===== config.mk =====
export PLATFORM = ihp-sg13g2
export DESIGN_NAME = calendar_date_counter
export DESIGN_NICKNAME = d
export VERILOG_FILES = /design/src/rtl/calendar_date_counter_pkg.sv /design/src/rtl/calendar_date_counter_seq_mod.sv /design/src/rtl/calendar_date_counter.sv
export SDC_FILE = /design/constraint.sdc
export NUM_CORES = 1
export LEC_CHECK = 0
export BUFFER_PORTS_ARGS = -buffer_cell sg13g2_buf_4
export CAP_MARGIN = 20
export CORE_MARGIN = 24
export CORE_UTILIZATION = 44
export DETAILED_ROUTE_END_ITERATION = 10
export GPL_ROUTABILITY_DRIVEN = 0
export GPL_TIMING_DRIVEN = 0
export SLEW_MARGIN = 10
export SYNTH_ARGS = -nofsm -noshare
export SYNTH_HDL_FRONTEND = slang
export SYNTH_SLANG_ARGS = --single-unit

===== constraint.sdc =====
create_clock -name clk -period 2.36 [get_ports clk]
set_input_delay 0.236 -clock clk [delete_from_list [all_inputs] [get_ports clk]]
set_output_delay 0.236 -clock clk [all_outputs]
set_load 0.02 [all_outputs]

===== src/rtl/calendar_date_counter_pkg.sv =====
// Shared calendar definitions: calendar and FSM enums, date payload struct,
// modulo constants, month-length table and leap-year derivation.
package calendar_date_counter_pkg;

    typedef enum logic {
        GREGORIAN = 1'b0,
        SYMMETRY  = 1'b1
    } cal_t;

    typedef enum logic [1:0] {
        ST_RUN    = 2'd0,
        ST_MOD400 = 2'd1,
        ST_MODSYM = 2'd2,
        ST_CHECK  = 2'd3
    } state_t;

    localparam int unsigned DAY_W        = 6;
    localparam int unsigned MONTH_W      = 4;
    localparam int unsigned REM_W        = 9;    // holds remainders below 400 and 293
    localparam int unsigned GREG_CYCLE   = 400;
    localparam int unsigned SYM_MOD      = 293;
    localparam int unsigned SYM_MUL      = 52;
    localparam int unsigned SYM_OFF      = 146;
    localparam int unsigned LOAD_LAT     = 33;
    localparam int unsigned RESET_YEAR   = 2000;
    localparam int unsigned RESET_SYMRES = 131;  // (52*2000+146) mod 293

    // Date fields that travel together between shadow and committed state
    typedef struct packed {
        cal_t                 cal;
        logic [MONTH_W-1:0]   month;
        logic [DAY_W-1:0]     day;
    } date_t;

    // Month length; 0 for an out-of-range month so any day compares as invalid
    function automatic logic [DAY_W-1:0] monthLen(input logic [MONTH_W-1:0] m,
                                                  input cal_t               cal,
                                                  input logic               lp);
        logic [DAY_W-1:0] len;
        len = '0;
        if (cal == GREGORIAN) begin
            case (m)
                4'd1, 4'd3, 4'd5, 4'd7, 4'd8, 4'd10, 4'd12: len = 6'd31;
                4'd4, 4'd6, 4'd9, 4'd11:                    len = 6'd30;
                4'd2:                                       len = lp ? 6'd29 : 6'd28;
                default:                                    len = '0;
            endcase
        end else begin
            case (m)
                4'd2, 4'd5, 4'd8, 4'd11:                    len = 6'd35;
                4'd1, 4'd3, 4'd4, 4'd6, 4'd7, 4'd9, 4'd10:  len = 6'd28;
                4'd12:                                      len = lp ? 6'd35 : 6'd28;
                default:                                    len = '0;
            endcase
        end
        return len;
    endfunction

    // Leap flag from the maintained residues (year mod 400, symmetry residue)
    function automatic logic isLeap(input cal_t             cal,
                                    input logic [REM_W-1:0] y400,
                                    input logic [REM_W-1:0] symres);
        logic lp;
        if (cal == GREGORIAN) begin
            lp = (y400[1:0] == 2'b00) && (y400 != 9'd100) && (y400 != 9'd200)
                 && (y400 != 9'd300);
        end else begin
            lp = (symres < REM_W'(SYM_MUL));
        end
        return lp;
    endfunction

endpackage


===== src/rtl/calendar_date_counter_seq_mod.sv =====
// Sequential restoring-division remainder unit, one quotient bit per cycle.
// Ports: clk, reset (sync, active-high); start_i loads dividend_i/divisor_i and
// the number of significant dividend bits nbits_i; done_o pulses one cycle once
// rem_o holds dividend mod divisor (nbits_i cycles after start). rem_o is held
// until the next start.
module seq_mod #(
    parameter int unsigned DW = 18,
    parameter int unsigned RW = 9,
    parameter int unsigned CW = 5
) (
    input  logic          clk,
    input  logic          reset,
    input  logic          start_i,
    input  logic [DW-1:0] dividend_i,
    input  logic [RW-1:0] divisor_i,
    input  logic [CW-1:0] nbits_i,
    output logic          done_o,
    output logic [RW-1:0] rem_o
);

    logic [DW-1:0] dvd_q, dvd_d;
    logic [RW-1:0] rem_q, rem_d;
    logic [RW-1:0] div_q, div_d;
    logic [CW-1:0] cnt_q, cnt_d;
    logic          run_q, run_d;
    logic          done_q, done_d;
    logic [RW:0]   trial_c;

    // Shift the next dividend bit into the partial remainder, subtract if it fits
    always_comb begin
        dvd_d   = dvd_q;
        rem_d   = rem_q;
        div_d   = div_q;
        cnt_d   = cnt_q;
        run_d   = run_q;
        done_d  = 1'b0;
        trial_c = {rem_q, dvd_q[DW-1]};
        if (start_i) begin
            // Left-align the significant bits so only nbits_i iterations are needed
            dvd_d = dividend_i << (CW'(DW) - nbits_i);
            rem_d = '0;
            div_d = divisor_i;
            cnt_d = nbits_i;
            run_d = 1'b1;
        end else if (run_q) begin
            if (trial_c >= {1'b0, div_q}) begin
                rem_d = RW'(trial_c - {1'b0, div_q});
            end else begin
                rem_d = RW'(trial_c);
            end
            dvd_d = {dvd_q[DW-2:0], 1'b0};
            cnt_d = cnt_q - CW'(1);
            if (cnt_q == CW'(1)) begin
                run_d  = 1'b0;
                done_d = 1'b1;
            end
        end
    end

    always_ff @(posedge clk) begin
        if (reset) begin
            dvd_q  <= '0;
            rem_q  <= '0;
            div_q  <= '0;
            cnt_q  <= '0;
            run_q  <= 1'b0;
            done_q <= 1'b0;
        end else begin
            dvd_q  <= dvd_d;
            rem_q  <= rem_d;
            div_q  <= div_d;
            cnt_q  <= cnt_d;
            run_q  <= run_d;
            done_q <= done_d;
        end
    end

    assign done_o = done_q;
    assign rem_o  = rem_q;

endmodule


===== src/rtl/calendar_date_counter.sv =====
// Calendar date counter (Gregorian / Symmetry) with validated date load.
// Ports: clk, reset (sync, active-high); tick advances one day; load with
// loadDay/loadMonth/loadYear/calSel requests a new date, validated over a
// 33-cycle busy window (year mod 400, symmetry residue, range check).
// Outputs dayOfMonth, month, year, leap, busy, valid, err (reject pulse),
// yearInc (year rollover pulse).
module calendar_date_counter
    import calendar_date_counter_pkg::*;
#(
    parameter int unsigned YEAR_W = 12
) (
    input  logic              clk,
    input  logic              reset,
    input  logic              tick,
    input  logic              load,
    input  logic [5:0]        loadDay,
    input  logic [3:0]        loadMonth,
    input  logic [YEAR_W-1:0] loadYear,
    input  logic              calSel,
    output logic [5:0]        dayOfMonth,
    output logic [3:0]        month,
    output logic [YEAR_W-1:0] year,
    output logic              leap,
    output logic              busy,
    output logic              valid,
    output logic              err,
    output logic              yearInc
);

    localparam int unsigned SYM_W = YEAR_W + 6;         // width of 52*year+146
    localparam int unsigned NB_W  = $clog2(SYM_W + 1);

    state_t             state_q, state_d;
    date_t              cur_q, cur_d;
    logic [YEAR_W-1:0]  year_q, year_d;
    logic [REM_W-1:0]   y400_q, y400_d;
    logic [REM_W-1:0]   symres_q, symres_d;
    logic               leap_q, leap_d;
    logic               busy_q, busy_d;
    logic               valid_q, valid_d;
    logic               err_q, err_d;
    logic               yinc_q, yinc_d;
    date_t              sh_q, sh_d;
    logic [YEAR_W-1:0]  sh_year_q, sh_year_d;
    logic [REM_W-1:0]   sh_y400_q, sh_y400_d;
    logic [REM_W-1:0]   sh_sym_q, sh_sym_d;

    logic               mod_start_c;
    logic [SYM_W-1:0]   mod_dvd_c;
    logic [REM_W-1:0]   mod_div_c;
    logic [NB_W-1:0]    mod_nbits_c;
    logic               mod_done;
    logic [REM_W-1:0]   mod_rem;
    logic [DAY_W-1:0]   cur_len_c;
    logic [DAY_W-1:0]   sh_len_c;
    logic               sh_leap_c;

    // Shared divider operands: year mod 400 when started from RUN, symmetry residue otherwise
    always_comb begin
        if (state_q == ST_RUN) begin
            mod_dvd_c   = SYM_W'(loadYear);
            mod_div_c   = REM_W'(GREG_CYCLE);
            mod_nbits_c = NB_W'(YEAR_W);
        end else begin
            mod_dvd_c   = SYM_W'(SYM_W'(SYM_MUL) * SYM_W'(sh_year_q) + SYM_W'(SYM_OFF));
            mod_div_c   = REM_W'(SYM_MOD);
            mod_nbits_c = NB_W'(SYM_W);
        end
    end

    seq_mod #(
        .DW (SYM_W),
        .RW (REM_W),
        .CW (NB_W)
    ) u_seq_mod (
        .clk        (clk),
        .reset      (reset),
        .start_i    (mod_start_c),
        .dividend_i (mod_dvd_c),
        .divisor_i  (mod_div_c),
        .nbits_i    (mod_nbits_c),
        .done_o     (mod_done),
        .rem_o      (mod_rem)
    );

    // Next-state: day advance, load capture, residue computation, validation
    always_comb begin
        state_d     = state_q;
        cur_d       = cur_q;
        year_d      = year_q;
        y400_d      = y400_q;
        symres_d    = symres_q;
        sh_d        = sh_q;
        sh_year_d   = sh_year_q;
        sh_y400_d   = sh_y400_q;
        sh_sym_d    = sh_sym_q;
        err_d       = 1'b0;
        yinc_d      = 1'b0;
        mod_start_c = 1'b0;
        cur_len_c   = monthLen(cur_q.month, cur_q.cal, leap_q);
        sh_leap_c   = isLeap(sh_q.cal, sh_y400_q, sh_sym_q);
        sh_len_c    = monthLen(sh_q.month, sh_q.cal, sh_leap_c);

        case (state_q)
            ST_RUN: begin
                if (load) begin
                    sh_d        = '{cal: cal_t'(calSel), month: loadMonth, day: loadDay};
                    sh_year_d   = loadYear;
                    mod_start_c = 1'b1;
                    state_d     = ST_MOD400;
                end else if (tick) begin
                    if (cur_q.day < cur_len_c) begin
                        cur_d.day = cur_q.day + 6'd1;
                    end else begin
                        cur_d.day = 6'd1;
                        if (cur_q.month == 4'd12) begin
                            cur_d.month = 4'd1;
                            yinc_d      = 1'b1;
                            year_d      = year_q + YEAR_W'(1);
                            if (&year_q) begin
                                // Year wraps to 0: reseed residues to their year-0 values
                                y400_d   = '0;
                                symres_d = REM_W'(SYM_OFF);
                            end else begin
                                y400_d = (y400_q == REM_W'(GREG_CYCLE - 1)) ? '0
                                         : y400_q + REM_W'(1);
                                symres_d = (symres_q >= REM_W'(SYM_MOD - SYM_MUL))
                                           ? REM_W'(symres_q - REM_W'(SYM_MOD - SYM_MUL))
                                           : REM_W'(symres_q + REM_W'(SYM_MUL));
                            end
                        end else begin
                            cur_d.month = cur_q.month + 4'd1;
                        end
                    end
                end
            end
            ST_MOD400: begin
                if (mod_done) begin
                    sh_y400_d   = mod_rem;
                    mod_start_c = 1'b1;
                    state_d     = ST_MODSYM;
                end
            end
            ST_MODSYM: begin
                if (mod_done) begin
                    sh_sym_d = mod_rem;
                    state_d  = ST_CHECK;
                end
            end
            ST_CHECK: begin
                state_d = ST_RUN;
                if ((sh_q.month == 4'd0) || (sh_q.month > 4'd12) ||
                    (sh_q.day == 6'd0) || (sh_q.day > sh_len_c)) begin
                    err_d = 1'b1;
                end else begin
                    cur_d    = sh_q;
                    year_d   = sh_year_q;
                    y400_d   = sh_y400_q;
                    symres_d = sh_sym_q;
                end
            end
            default: state_d = ST_RUN;
        endcase

        leap_d  = isLeap(cur_d.cal, y400_d, symres_d);
        busy_d  = (state_d != ST_RUN);
        valid_d = (state_d == ST_RUN);
    end

    always_ff @(posedge clk) begin
        if (reset) begin
            state_q   <= ST_RUN;
            cur_q     <= '{cal: GREGORIAN, month: 4'd1, day: 6'd1};
            year_q    <= YEAR_W'(RESET_YEAR);
            y400_q    <= '0;
            symres_q  <= REM_W'(RESET_SYMRES);
            leap_q    <= 1'b1;
            busy_q    <= 1'b0;
            valid_q   <= 1'b1;
            err_q     <= 1'b0;
            yinc_q    <= 1'b0;
            sh_q      <= '0;
            sh_year_q <= '0;
            sh_y400_q <= '0;
            sh_sym_q  <= '0;
        end else begin
            state_q   <= state_d;
            cur_q     <= cur_d;
            year_q    <= year_d;
            y400_q    <= y400_d;
            symres_q  <= symres_d;
            leap_q    <= leap_d;
            busy_q    <= busy_d;
            valid_q   <= valid_d;
            err_q     <= err_d;
            yinc_q    <= yinc_d;
            sh_q      <= sh_d;
            sh_year_q <= sh_year_d;
            sh_y400_q <= sh_y400_d;
            sh_sym_q  <= sh_sym_d;
        end
    end

    assign dayOfMonth = cur_q.day;
    assign month      = cur_q.month;
    assign year       = year_q;
    assign leap       = leap_q;
    assign busy       = busy_q;
    assign valid      = valid_q;
    assign err        = err_q;
    assign yearInc    = yinc_q;

endmodule


# Word level (Yosys, flattened, before mapping)
# Index checks and enable logic that the tools add are counted.
# classes
add_sub_neg	10
mul	1
n_lt_le_gt_ge	7
n_eq_ne	40
n_shift	1
mux	63
bitwise_logic	4
n_reduce_logical	37
# op_table
cell	count
$mux 9	15
$mux 12	5
$mux 18	3
$eq 4x4->1 const B	10
$pmux 6 s3	2
$pmux 9 s2	2
$eq 4x3->1 const B	8
$mux 6	5
$pmux 5 s3	2
$reduce_or 7->1	4
$pmux 12 s2	1
$mux 10	2
$pmux 10 s2	1
$add 18x8->18 const B	1
$lt 9x6->1 const B	2
$ne 9x7->1 const B	2
$ne 9x8->1 const B	2
$ne 9x9->1 const B	2
$shl 18x5->18	1
$eq 4x2->1 const B	4
$mul 4x12->16 const A	1
$reduce_or 4->1	4
$mux 5	3
$mux 1	13
42 further kinds	68
# word_totals
register_bits	132
in_bits	27
output_inout_bits	27
wordCells	187

# Longest topological paths before layout
# Gate-level depths: netlist of the first run.
# logic_depth
word_depth	17
mapped_depth	16
depth_no_buf	12

# Modules after synthesis
# Synthesis of the first run repeated with hierarchy kept, for this count alone.
# unflattened
cells_unflattened	1520
area_unflattened_um2	19943.8
# modules_own_cells
module	n_inst	cells_each	area_each_um2	seq_area_each_um2
calendar_date_counter	1	1074	13494.2	4360.0
seq_mod	1	446	6449.6	2106.5

# Least setup slack after synthesis of the first run
# Ideal clock, no wire load.
# synth_path
path_kind	flip-flop to flip-flop
from	register sh_year_q[5]
to	register u_seq_mod.dvd_q[15]
setup_time_ps	122
arrival_time_ps	1932
required_ps	2238
slack_ps	306
stages_incl_launch_ff	14
path_buffers	1
period_less_slack_ps	2054
cell_sequence	dfrbpq_1 > buf_16 > nand2b_2 > nand4_1 > a21o_1 > a221oi_1 > o21ai_1 > o21ai_1 > a221oi_1 > xnor2_1 > nand4_1 > xnor2_1 > xnor2_1 > a21oi_2
# synth_via
elab_chain_cells	5
# synth_rtl
item	line_no	rtl
from (decl)	calendar_date_counter.sv:44	logic [YEAR_W-1:0] sh_year_q, sh_year_d;
from (signal assigned)	calendar_date_counter.sv:198	sh_year_q <= sh_year_d;
$mul 4x12->16	calendar_date_counter.sv:65	mod_dvd_c = SYM_W'(SYM_W'(SYM_MUL) * SYM_W'(sh_year_q) + SYM_W'(SYM_OFF));
$add 18x8->18	calendar_date_counter.sv:65	
$mux 18	calendar_date_counter.sv:60	if (state_q == ST_RUN) begin
$shl 18x5->18	calendar_date_counter_seq_mod.sv:40	dvd_d = dividend_i << (CW'(DW) - nbits_i);
$mux 18	calendar_date_counter_seq_mod.sv:38	if (start_i) begin
to (signal assigned)	calendar_date_counter_seq_mod.sv:69	dvd_q <= dvd_d;
to (decl)	calendar_date_counter_seq_mod.sv:21	logic [DW-1:0] dvd_q, dvd_d;
# No other way between the ends.
# A chain may end at the register's enable or synchronous reset.

# Worst setup path after layout of the first run
# layout_path
from	register sh_q[6] (netlist bit)
to	register leap_q, in the netlist leap
# layout_via
elab_chain_cells	13
word_cells_on_any_way	40
cone_classes	order compare: 3; eq/ne: 15; mux: 10; reduce/logical: 12
# layout_rtl
item	line_no	rtl
from (decl)	calendar_date_counter.sv:43	date_t sh_q, sh_d;
from (signal assigned)	calendar_date_counter.sv:182	sh_q <= '0;
from (signal assigned)	calendar_date_counter.sv:197	sh_q <= sh_d;
$eq 4x4->1, or another cell as far along	calendar_date_counter_pkg.sv:42, calendar_date_counter_pkg.sv:49	
$reduce_or 7->1, or another cell as far along	calendar_date_counter_pkg.sv:42	case (m)
$pmux 5 s3 or $pmux 6 s3 (tied branches)	calendar_date_counter_pkg.sv:42, calendar_date_counter_pkg.sv:49	
$mux 6	calendar_date_counter_pkg.sv:41	if (cal == GREGORIAN) begin
$gt 6x6->1	calendar_date_counter.sv:153	(sh_q.day == 6'd0) || (sh_q.day > sh_len_c)) begin
$logic_or 1x1->1 (*)	calendar_date_counter.sv:153	
branches (longest 6 deep; another with $lt 9x6->1)	n/a	
$mux 1 (*)	calendar_date_counter_pkg.sv:64	if (cal == GREGORIAN) begin
to (signal assigned)	calendar_date_counter.sv:192	leap_q <= leap_d;
to (decl)	calendar_date_counter.sv:38	logic leap_q, leap_d;
# Every way passes the cells marked *. The select of a mux whose other input is x is not followed.

==> results.json, run 1 <==
{
  "cp-end-kind": "flip-flop",
  "hpwl_um": 34100,
  "dr_wl_metal3_um": 18900,
  "holdPathStages": 3,
  "synthFlopType": "dfrbpq_1",
  "port_buffers": 52,
  "min_path_type": "in -> reg",
  "clock_latency_ps": 380,
  "die_x_um": 243,
  "fin_crit_ps": 2310,
  "powerDensity_nw_per_um2": 305,
  "grt_max_degree": 17,
  "drt-initial-drc-count": 731,
  "track_usage_pct": 9.83,
  "syn_to_final_growth_pct": 29.0,
  "ant_nets": 0,
  "yosysSeqAreaShare_pct": 36.4,
  "r2r_start": "sh_q[6]",
  "synthXorXnorAreaFrac_pct": 4.23,
  "yosysUniqueCellTypes": 38,
  "clock.fmax_mhz": 433,
  "worst_slew_margin_rel_pct": 88.2,
  "die_h_um": 243,
  "holdWs_ps": 40.4,
  "reg2regPathDepth": 15,
  "synth_warnings": 1,
  "critPathLaunchType": "flip-flop",
  "vias": 10341,
  "antenna_found_initial": 0,
  "drv_fanout": 1,
  "worstPathMaxFanout": 8,
  "status": "complete, but fails checks",
  "top_layer": "Metal5",
  "metal4WireLength_um": 2960,
  "synth_top_area_share_pct": 36.4,
  "tightest_slew_ps": 297,
  "core-area_um2": 37700,
  "wl_metal2_um": 22800,
  "globalRoute.totalOverflow": 0,
  "final_common_cell": "buf_1",
  "vias_per_cell": 6.27,
  "wl_per_cell_um": 27.1,
  "muxShareOfSynthArea_pct": 2.16,
  "static-leakage-power_nw": 1120,
  "violations": "max-fanout violations",
  "nets": 1675,
  "synth_area_um2": 16800,
  "rrSetupSlack_ps": 50,
  "drive_gt1_share_pct": 14.4,
  "drt_first_pass_iters": 5,
  "rows": 51,
  "syn_avg_cell_area_um2": 13.3,
  "cts.path.max_buffers": 3,
  "final.period_utilization_pct": 97.8,
  "yosys.area.top_type": "dfrbpq_1",
  "finalMaxSlewViolations": 0,
  "tap_cells": 0,
  "post-route-util_pct": 57.6,
  "numCtsBuffers": 49,
  "final_cells": 1649,
  "critPathCapture": "leap",
  "synthCells": 1267,
  "nFillCells": 2126,
  "grt_pass1_wl_um": 67500,
  "dp_slack_ps": -573,
  "numClockSinks": 125,
  "crit_start": "sh_q[6]",
  "synth_area_leaders": "dfrbpq_1 (36%), a21oi_1 (7.7%), nand2_1 (7.4%)",
  "synth_compound_area_share_pct": 20.2,
  "drt_wl_total_um": 44600,
  "finalHoldViolCount": 0,
  "regArea_um2": 6150,
  "peakVddDrop_mv": 5.41,
  "dp_cells": 1518,
  "required_ps": 2610,
  "num_io_pins": 54,
  "start_util_pct": 44.6,
  "synth_comb_area_leader": "simple AND/OR/NAND/NOR gates",
  "dieArea_um2": 59300,
  "r2r_end": "leap",
  "yosys.area_share.simple_pct": 28.6,
  "grt_pass1_vias": 9874,
  "setup_ws_ps": 51.5,
  "drv_cap": 0,
  "synth-seq-cells": 125,
  "multi_input_area_um2": 9460,
  "cts_root_buf": "buf_8",
  "htreeDepth": 5,
  "clk_pin_slew_ps": 20,
  "route.detailed.drc": 0,
  "arrival_ps": 2560,
  "setup_viol": 0,
  "finClkSkew_ps": 23.7,
  "layout_common_cells": "buf_1 (197), nand2_1 (165), a21oi_1 (133)",
  "antennaDiodeCount": 0,
  "tritoncts": "built",
  "path_class": "reg -> reg"
}
-- where the power goes --
part	switching, mW	internal, mW
combinational	0.454	0.325
sequential	0.0359	2.94
clock	0.841	2.01
-- final cells by class --
cell class	instances	share of cell area, %
Buffer	115	4.69
Clock buffer	49	6.94
Clock inverter	3	0.0753
Inverter	62	1.63
Multi-Input combinational cell	959	43.6
Sequential cell	125	28.4
Tie cell	125	4.19
Timing Repair Buffer	211	10.5
-- worst max-delay path: stages (launching register included) --
cell and delay, ps:
dfrbpq_2 190, buf_2 80, buf_4 90, nand3b_1 200, a21oi_2 110, a22oi_1 90
a221oi_1 250, or4_1 200, nand2_2 70, buf_2 100, buf_4 100, a221oi_1 220
nand4_1 190, o21ai_1 130, a21oi_1 100, nand2_1 60
-- registers in the layout (all words and copies together) (netlist names), 2 cells and up --
signal,cells
u_seq_mod.dvd_q,17
sh_q,11
year,12
u_seq_mod.rem_o,9
month,4
dayOfMonth,6
u_seq_mod.cnt_q,5
y400_q,9
symres_q,9
sh_y400_q,9
sh_year_q,12
u_seq_mod.div_q,3
sh_sym_q,9
state_q,2
-- layer usage --
metal	track usage, %	vias to the layer above
Metal1	-	5102
Metal2	24.6	4794
Metal3	15.2	443
Metal4	0.628	2
Metal5	0	-
-- through the flow --
| stage | TNS (ps) | total power [mW] | area (um2) |
|---|---|---|---|
| 2_1_floorplan | 0 | 3.47 | 17700 |
| 3_3_place_gp | -356 | 3.65 | 18500 |
| 3_5_place_dp | -8550 | 3.69 | 19000 |
| 4_1_cts | 0 | 6.57 | 21000 |
| 5_1_grt | -356 | 6.83 | 21700 |
| 6_report | 0 | 6.60 | 21700 |
-- synthesized netlist by cell type, drive strengths merged (13+ instances only) --
master / instances
nand3b: 13
buf: 120
xnor2: 36
dfrbpq: 125
nor2: 116
nor4: 22
inv: 62
mux2: 20
nand4: 22
nor3: 48
and2: 35
nor2b: 31
a221oi: 40
nand2b: 31
a22oi: 32
a21o: 22
or2: 13
a21oi: 147
nand3: 35
o21ai: 92
nand2: 172
xor2: 13
-- worst min path at each step --
stage / start / end / slack (ps)
after CTS: calSel / sh_q[10] / 3
after global routing: loadDay[4] / sh_q[4] / 20
after floorplan: u_seq_mod.cnt_q[0] / u_seq_mod.done_o / 270
final: loadDay[3] / sh_q[3] / 40
after detailed placement: u_seq_mod.dvd_q[1] / u_seq_mod.dvd_q[1] / 300
after global placement: u_seq_mod.dvd_q[1] / u_seq_mod.dvd_q[1] / 300
-- cell families after synthesis --
family	Yosys count
compound gates	333
xor+xnor	49
buf+inv	182
flops	125
mux	20
other cells	1
simple gates	557
-- timing repair --
item,in CTS,in global routing
endpoints found under the setup margin,34,24
hold buffers,2,0
cloned,0,0
setup buffers,40,45
resized for setup,51,76
pin swaps,26,51
hold endpoints to repair,2,0
Note: power is estimated with default switching activity, not from simulation.
==> run 2: changes to the inputs <==
CORE_MARGIN = 20   (was 24)
MAX_ROUTING_LAYER = Metal4   (was not set)
==> results.json, run 2 (synthesis results as in run 1) <==
{
  "status": "complete, but fails checks",
  "violations": "max-fanout violations",
  "grtUsagemetal2_pct": 25.9,
  "globalRoute.totalOverflow": 0,
  "finClkSkew_ps": 19.1,
  "grt_util_metal4_pct": 0.665,
  "hold_buffers": 0,
  "clk_pin_slew_ps": 30,
  "grt_max_degree": 17,
  "vias_per_cell": 6.24,
  "crit_chain": "buf_8 -> buf_8 -> nand2b_1 -> nand4_1 -> a21o_1 -> a221oi_1 -> buf_2 -> o21ai_1 -> o21ai_1 -> a221oi_1 -> xnor2_1 -> nand4_1 -> buf_1 -> xnor2_1 -> xnor2_1 -> a21oi_2",
  "wl_per_cell_um": 26.8,
  "antenna_found_initial": 0,
  "drive_gt1_share_pct": 14.6,
  "min_path_type": "in -> reg",
  "nFillCells": 2052,
  "reg2regPathDepth": 16,
  "dieArea_um2": 55400,
  "tritoncts": "built",
  "required_ps": 2600,
  "min_to": "sh_q[5]",
  "antennaDiodeCount": 0,
  "final_cells": 1640,
  "finalMaxSlewViolations": 0,
  "drv_cap": 0,
  "fin_tns_setup_ps": 0,
  "holdWs_ps": 41.9,
  "core-area_um2": 36800,
  "r2r_start": "sh_year_q[3]",
  "cp_slowest_cell": "a221oi_1",
  "drt_wl_total_um": 44000,
  "rrSetupSlack_ps": 6,
  "start_util_pct": 45.6,
  "clock_latency_ps": 370,
  "worst_slew_margin_rel_pct": 85.1,
  "final.period_utilization_pct": 99.7,
  "die_x_um": 235,
  "dp_slack_ps": -636,
  "port_buffers": 52,
  "placed_area_um2": 19000,
  "setup_ws_ps": 6.47,
  "route.detailed.drc": 0,
  "busiest_layer": "Metal2",
  "peakVddDrop_mv": 6.64,
  "tap_cells": 0,
  "largest_reg_flops": 17,
  "finalHoldViolCount": 0,
  "path_class": "reg -> reg",
  "cp-end-kind": "flip-flop",
  "dp_cells": 1518,
  "num_io_pins": 54,
  "htreeDepth": 5,
  "syn_to_final_growth_pct": 28.9,
  "tightest_slew_ps": 373,
  "fin_area_um2": 21700,
  "arrival_ps": 2590,
  "drv_fanout": 1,
  "vias": 10235,
  "rows": 50,
  "numClockSinks": 125,
  "cts_root_buf": "buf_8",
  "hp-start": "loadDay[5]",
  "critPathLaunchType": "flip-flop",
  "die_h_um": 235,
  "layout_common_cells": "buf_1 (187), nand2_1 (164), a21oi_1 (137)",
  "powerDensity_nw_per_um2": 305,
  "grt_pass1_vias": 9716,
  "drt-initial-drc-count": 836,
  "worstPathMaxFanout": 8,
  "critical_path.max_stage_delay_ps": 200,
  "post-route-util_pct": 58.8,
  "track_usage_pct": 14.4,
  "ant_nets": 0,
  "fin_crit_ps": 2350,
  "setup_viol": 0,
  "top_register": "u_seq_mod.dvd_q",
  "final_common_cell": "buf_1",
  "r2r_end": "u_seq_mod.dvd_q[15]",
  "static-leakage-power_nw": 1080,
  "grt_pass1_wl_um": 67000,
  "rsz0062_at_grt": "true",
  "holdPathStages": 3,
  "clock.fmax_mhz": 425,
  "drt_first_pass_iters": 5,
  "nets": 1666,
  "cts.path.max_buffers": 3,
  "numCtsBuffers": 49,
  "power.total_mw": 6.62,
  "crit_top_cell": "xnor2_1",
  "metal3_usage_pct": 16.2,
  "hpwl_um": 33700
}
[run 2: repair_timing]
item | 4_1_cts | 5_1_grt
setup buffers | 30 | 48
endpoints found under the setup margin | 31 | 25
gates resized for setup | 51 | 83
pin swaps | 23 | 68
[run 2: worst max-delay path, delay by kind of cell, from the launching register on]
family	cells	cell delay (ps)
compound gates	6	850
flops	1	180
buf+inv	4	410
simple gates	3	410
xor+xnor	3	360
[run 2: power by group]
| group | internal, mW | switching, mW | total, mW |
|---|---|---|---|
| Clock | 2.01 | 0.846 | 2.86 |
| Sequential | 2.94 | 0.0392 | 2.98 |
| Combinational | 0.333 | 0.453 | 0.786 |
[run 2: layout make-up]
class	instances	area, um2	share of cell area, %
Buffer	114	1090	5.02
Clock buffer	49	1500	6.94
Clock inverter	3	16.3	0.0754
Inverter	62	359	1.66
Multi-Input combinational cell	959	9430	43.5
Sequential cell	125	6150	28.4
Tie cell	125	907	4.19
Timing Repair Buffer	203	2220	10.2
[run 2: worst max-delay path by stage]
stage | from | end | slack (ps) | cells after the start
2_1_floorplan | sh_year_q[5] | u_seq_mod.dvd_q[15] | 310 | 13
3_3_place_gp | sh_q[10] | leap | -140 | 15
3_5_place_dp | month[1] | year[2] | -640 | 19
4_1_cts | sh_year_q[1] | u_seq_mod.dvd_q[17] | 0.6 | 16
5_1_grt | sh_year_q[5] | u_seq_mod.dvd_q[15] | -70 | 15
6_report | sh_year_q[3] | u_seq_mod.dvd_q[15] | 6 | 16
[run 2: metal layers]
layer / routed length, um / vias to the layer above / part of all wire, %
Metal5: 0 / - / 0
Metal3: 18800 / 495 / 43
Metal4: 3000 / 0 / 6.8
Metal1: - / 5094 / -
Metal2: 22200 / 4646 / 51
==> run 3: changes to the inputs <==
SETUP_SLACK_MARGIN = 0.5   (was not set)
==> results.json, run 3 (synthesis results as in run 1) <==
{
  "finClkSkew_ps": 21.5,
  "rows": 50,
  "wl_per_cell_um": 27.4,
  "syn_to_final_growth_pct": 37.8,
  "numCtsBuffers": 49,
  "dieArea_um2": 55400,
  "grt_max_degree": 17,
  "clk_pin_slew_ps": 20,
  "tritoncts": "built",
  "nets": 1731,
  "vias": 10691,
  "layout_common_cells": "buf_1 (214), nand2_1 (157), a21oi_1 (125), tiehi (125), dfrbpq_1 (111)",
  "rsz0062_at_grt": "true",
  "antenna_found_initial": 0,
  "pwr-share-clk_pct": 42.6,
  "crit_family": "compound AO/OA/AOI/OAI gates",
  "multi_input_area_um2": 9590,
  "worstPathBufferInverterCount": 6,
  "switching_power_mw": 1.38,
  "regArea_um2": 6150,
  "route.detailed.drc": 0,
  "cp_slowest_cell": "a221oi_1",
  "required_ps": 2620,
  "worst_slew_margin_rel_pct": 87.9,
  "grt_pass1_wl_um": 69500,
  "arrival_ps": 2590,
  "rrSetupSlack_ps": 30,
  "numClockSinks": 125,
  "violations": "max-fanout violations",
  "status": "complete, but fails checks",
  "core-area_um2": 36800,
  "antennaDiodeCount": 0,
  "pwr-share-seq_pct": 44.0,
  "num_io_pins": 54,
  "final_common_cell": "buf_1",
  "peakVddDrop_mv": 17.2,
  "crit_chain": "buf_8 -> buf_16 -> buf_1 -> a21oi_1 -> o21ai_1 -> a21oi_1 -> a221oi_1 -> or3_1 -> buf_8 -> a221oi_1 -> buf_2 -> buf_8 -> a221oi_1 -> nand4_1 -> o21ai_1 -> a21oi_2 -> nand2_2",
  "min_path_type": "in -> reg",
  "critPathLaunchType": "flip-flop",
  "worstPathMaxFanout": 6,
  "fin_tns_setup_ps": 0,
  "setup_viol": 0,
  "drv_cap": 0,
  "path_class": "reg -> reg",
  "track_usage_pct": 15.1,
  "cts.path.max_buffers": 3,
  "clock.fmax_mhz": 430,
  "finalMaxSlewViolations": 0,
  "power.total_mw": 6.76,
  "p_comb_share_pct": 13.4,
  "drv_fanout": 1,
  "fin_crit_ps": 2330,
  "critical_path.max_stage_delay_ps": 230,
  "vias_per_cell": 6.26,
  "hpwl_um": 33200,
  "intPower_mw": 5.37,
  "finalHoldViolCount": 0,
  "grt_pass1_vias": 10072,
  "clock_latency_ps": 380,
  "static-leakage-power_nw": 1030,
  "top_register": "u_seq_mod.dvd_q",
  "tightest_slew_ps": 302,
  "holdWs_ps": 36.6,
  "final.period_utilization_pct": 98.5,
  "globalRoute.totalOverflow": 0,
  "drt_first_pass_iters": 5,
  "htreeDepth": 5,
  "cts_root_buf": "buf_8",
  "drt_wl_total_um": 46700,
  "die_x_um": 235,
  "cp-end-kind": "flip-flop",
  "nFillCells": 1908,
  "drt-initial-drc-count": 1062,
  "start_util_pct": 45.6,
  "tap_cells": 0,
  "port_buffers": 52,
  "die_h_um": 235,
  "drive_gt1_share_pct": 18.1,
  "ant_nets": 0,
  "powerDensity_nw_per_um2": 292,
  "swShare_pct": 20.4,
  "largest_reg_flops": 17
}
==> run 3: cell types whose count changed in the layout (fill, tap and decap cells not counted), moves of 12 or more <==
| cell | previous run | this run |
|---|---|---|
| buf_2 | 39 | 53 |
| a21oi_2 | 10 | 22 |
| buf_16 | 19 | 36 |
| buf_8 | 53 | 65 |
| a21oi_1 | 137 | 125 |
| buf_1 | 187 | 214 |
==> run 3: cell type report <==
cell class              count  area share, %
inverters                  62           1.51
tie cells                 125           3.92
plain buffers             120           6.36
flip-flops and latches    125           26.5
clock inverters             3         0.0705
repair buffers            262           13.6
multi-input cells         959           41.4
clock buffers              51           6.56
==> run 3: final timing paths <==
check | depth (start not counted) | endpoint | from
worst min register to register | 2 | sh_sym_q[1] | sh_sym_q[1]
worst min-delay path | 3 | sh_q[10] | calSel
worst max-delay path | 17 | leap | month[1]
worst max register to register | 17 | leap | month[1]
==> run 3: layer usage <==
metal | vias up | GRT usage, % | routed length [um]
Metal2 | 4877 | 27.6 | 23100
Metal5 | - | - | 0
Metal3 | 591 | 16.3 | 19400
Metal1 | 5223 | - | -
Metal4 | 0 | 0.894 | 4210
==> run 3: through the flow <==
step / instances / cell area [um2] / setup WS, ps / utilization, %
after global placement: 1443 / 18600 / -21.4 / 50.4
after floorplan: 1391 / 17800 / 375 / -
after global routing: 1707 / 23200 / -89.3 / 62.9
final: 1707 / 23200 / 34.5 / 62.9
after CTS: 1684 / 22700 / 185 / 61.5
after detailed placement: 1518 / 19100 / -575 / 51.9
==> run 3: power groups by stage <==
stage / registers (mW) / clock network [mW] / logic [mW]
CTS: 2.97 / 2.89 / 0.832
global placement: 2.99 / 0 / 0.665
finish: 2.97 / 2.88 / 0.908
global route: 2.98 / 3.01 / 0.981
detailed placement: 2.99 / 0 / 0.704
floorplan: 2.98 / 0 / 0.496
==> run 3: worst register-to-register path, stage by stage, from the launching register on <==
cell and delay, ps:
dfrbpq_2 210, buf_8 90, buf_16 70, buf_1 90
a21oi_1 70, o21ai_1 110, a21oi_1 90, a221oi_1 200
or3_1 170, buf_8 100, a221oi_1 60, buf_2 130
buf_8 90, a221oi_1 230, nand4_1 190, o21ai_1 170
a21oi_2 110, nand2_2 40
==> run 3: what timing repair did <==
item | in CTS | in global routing
endpoints found under the hold margin | 0 | 1
setup buffers | 112 | 22
pin swaps | 81 | 64
setup endpoints to repair | 86 | 68
gates resized for setup | 179 | 61
hold buffers | 0 | 1
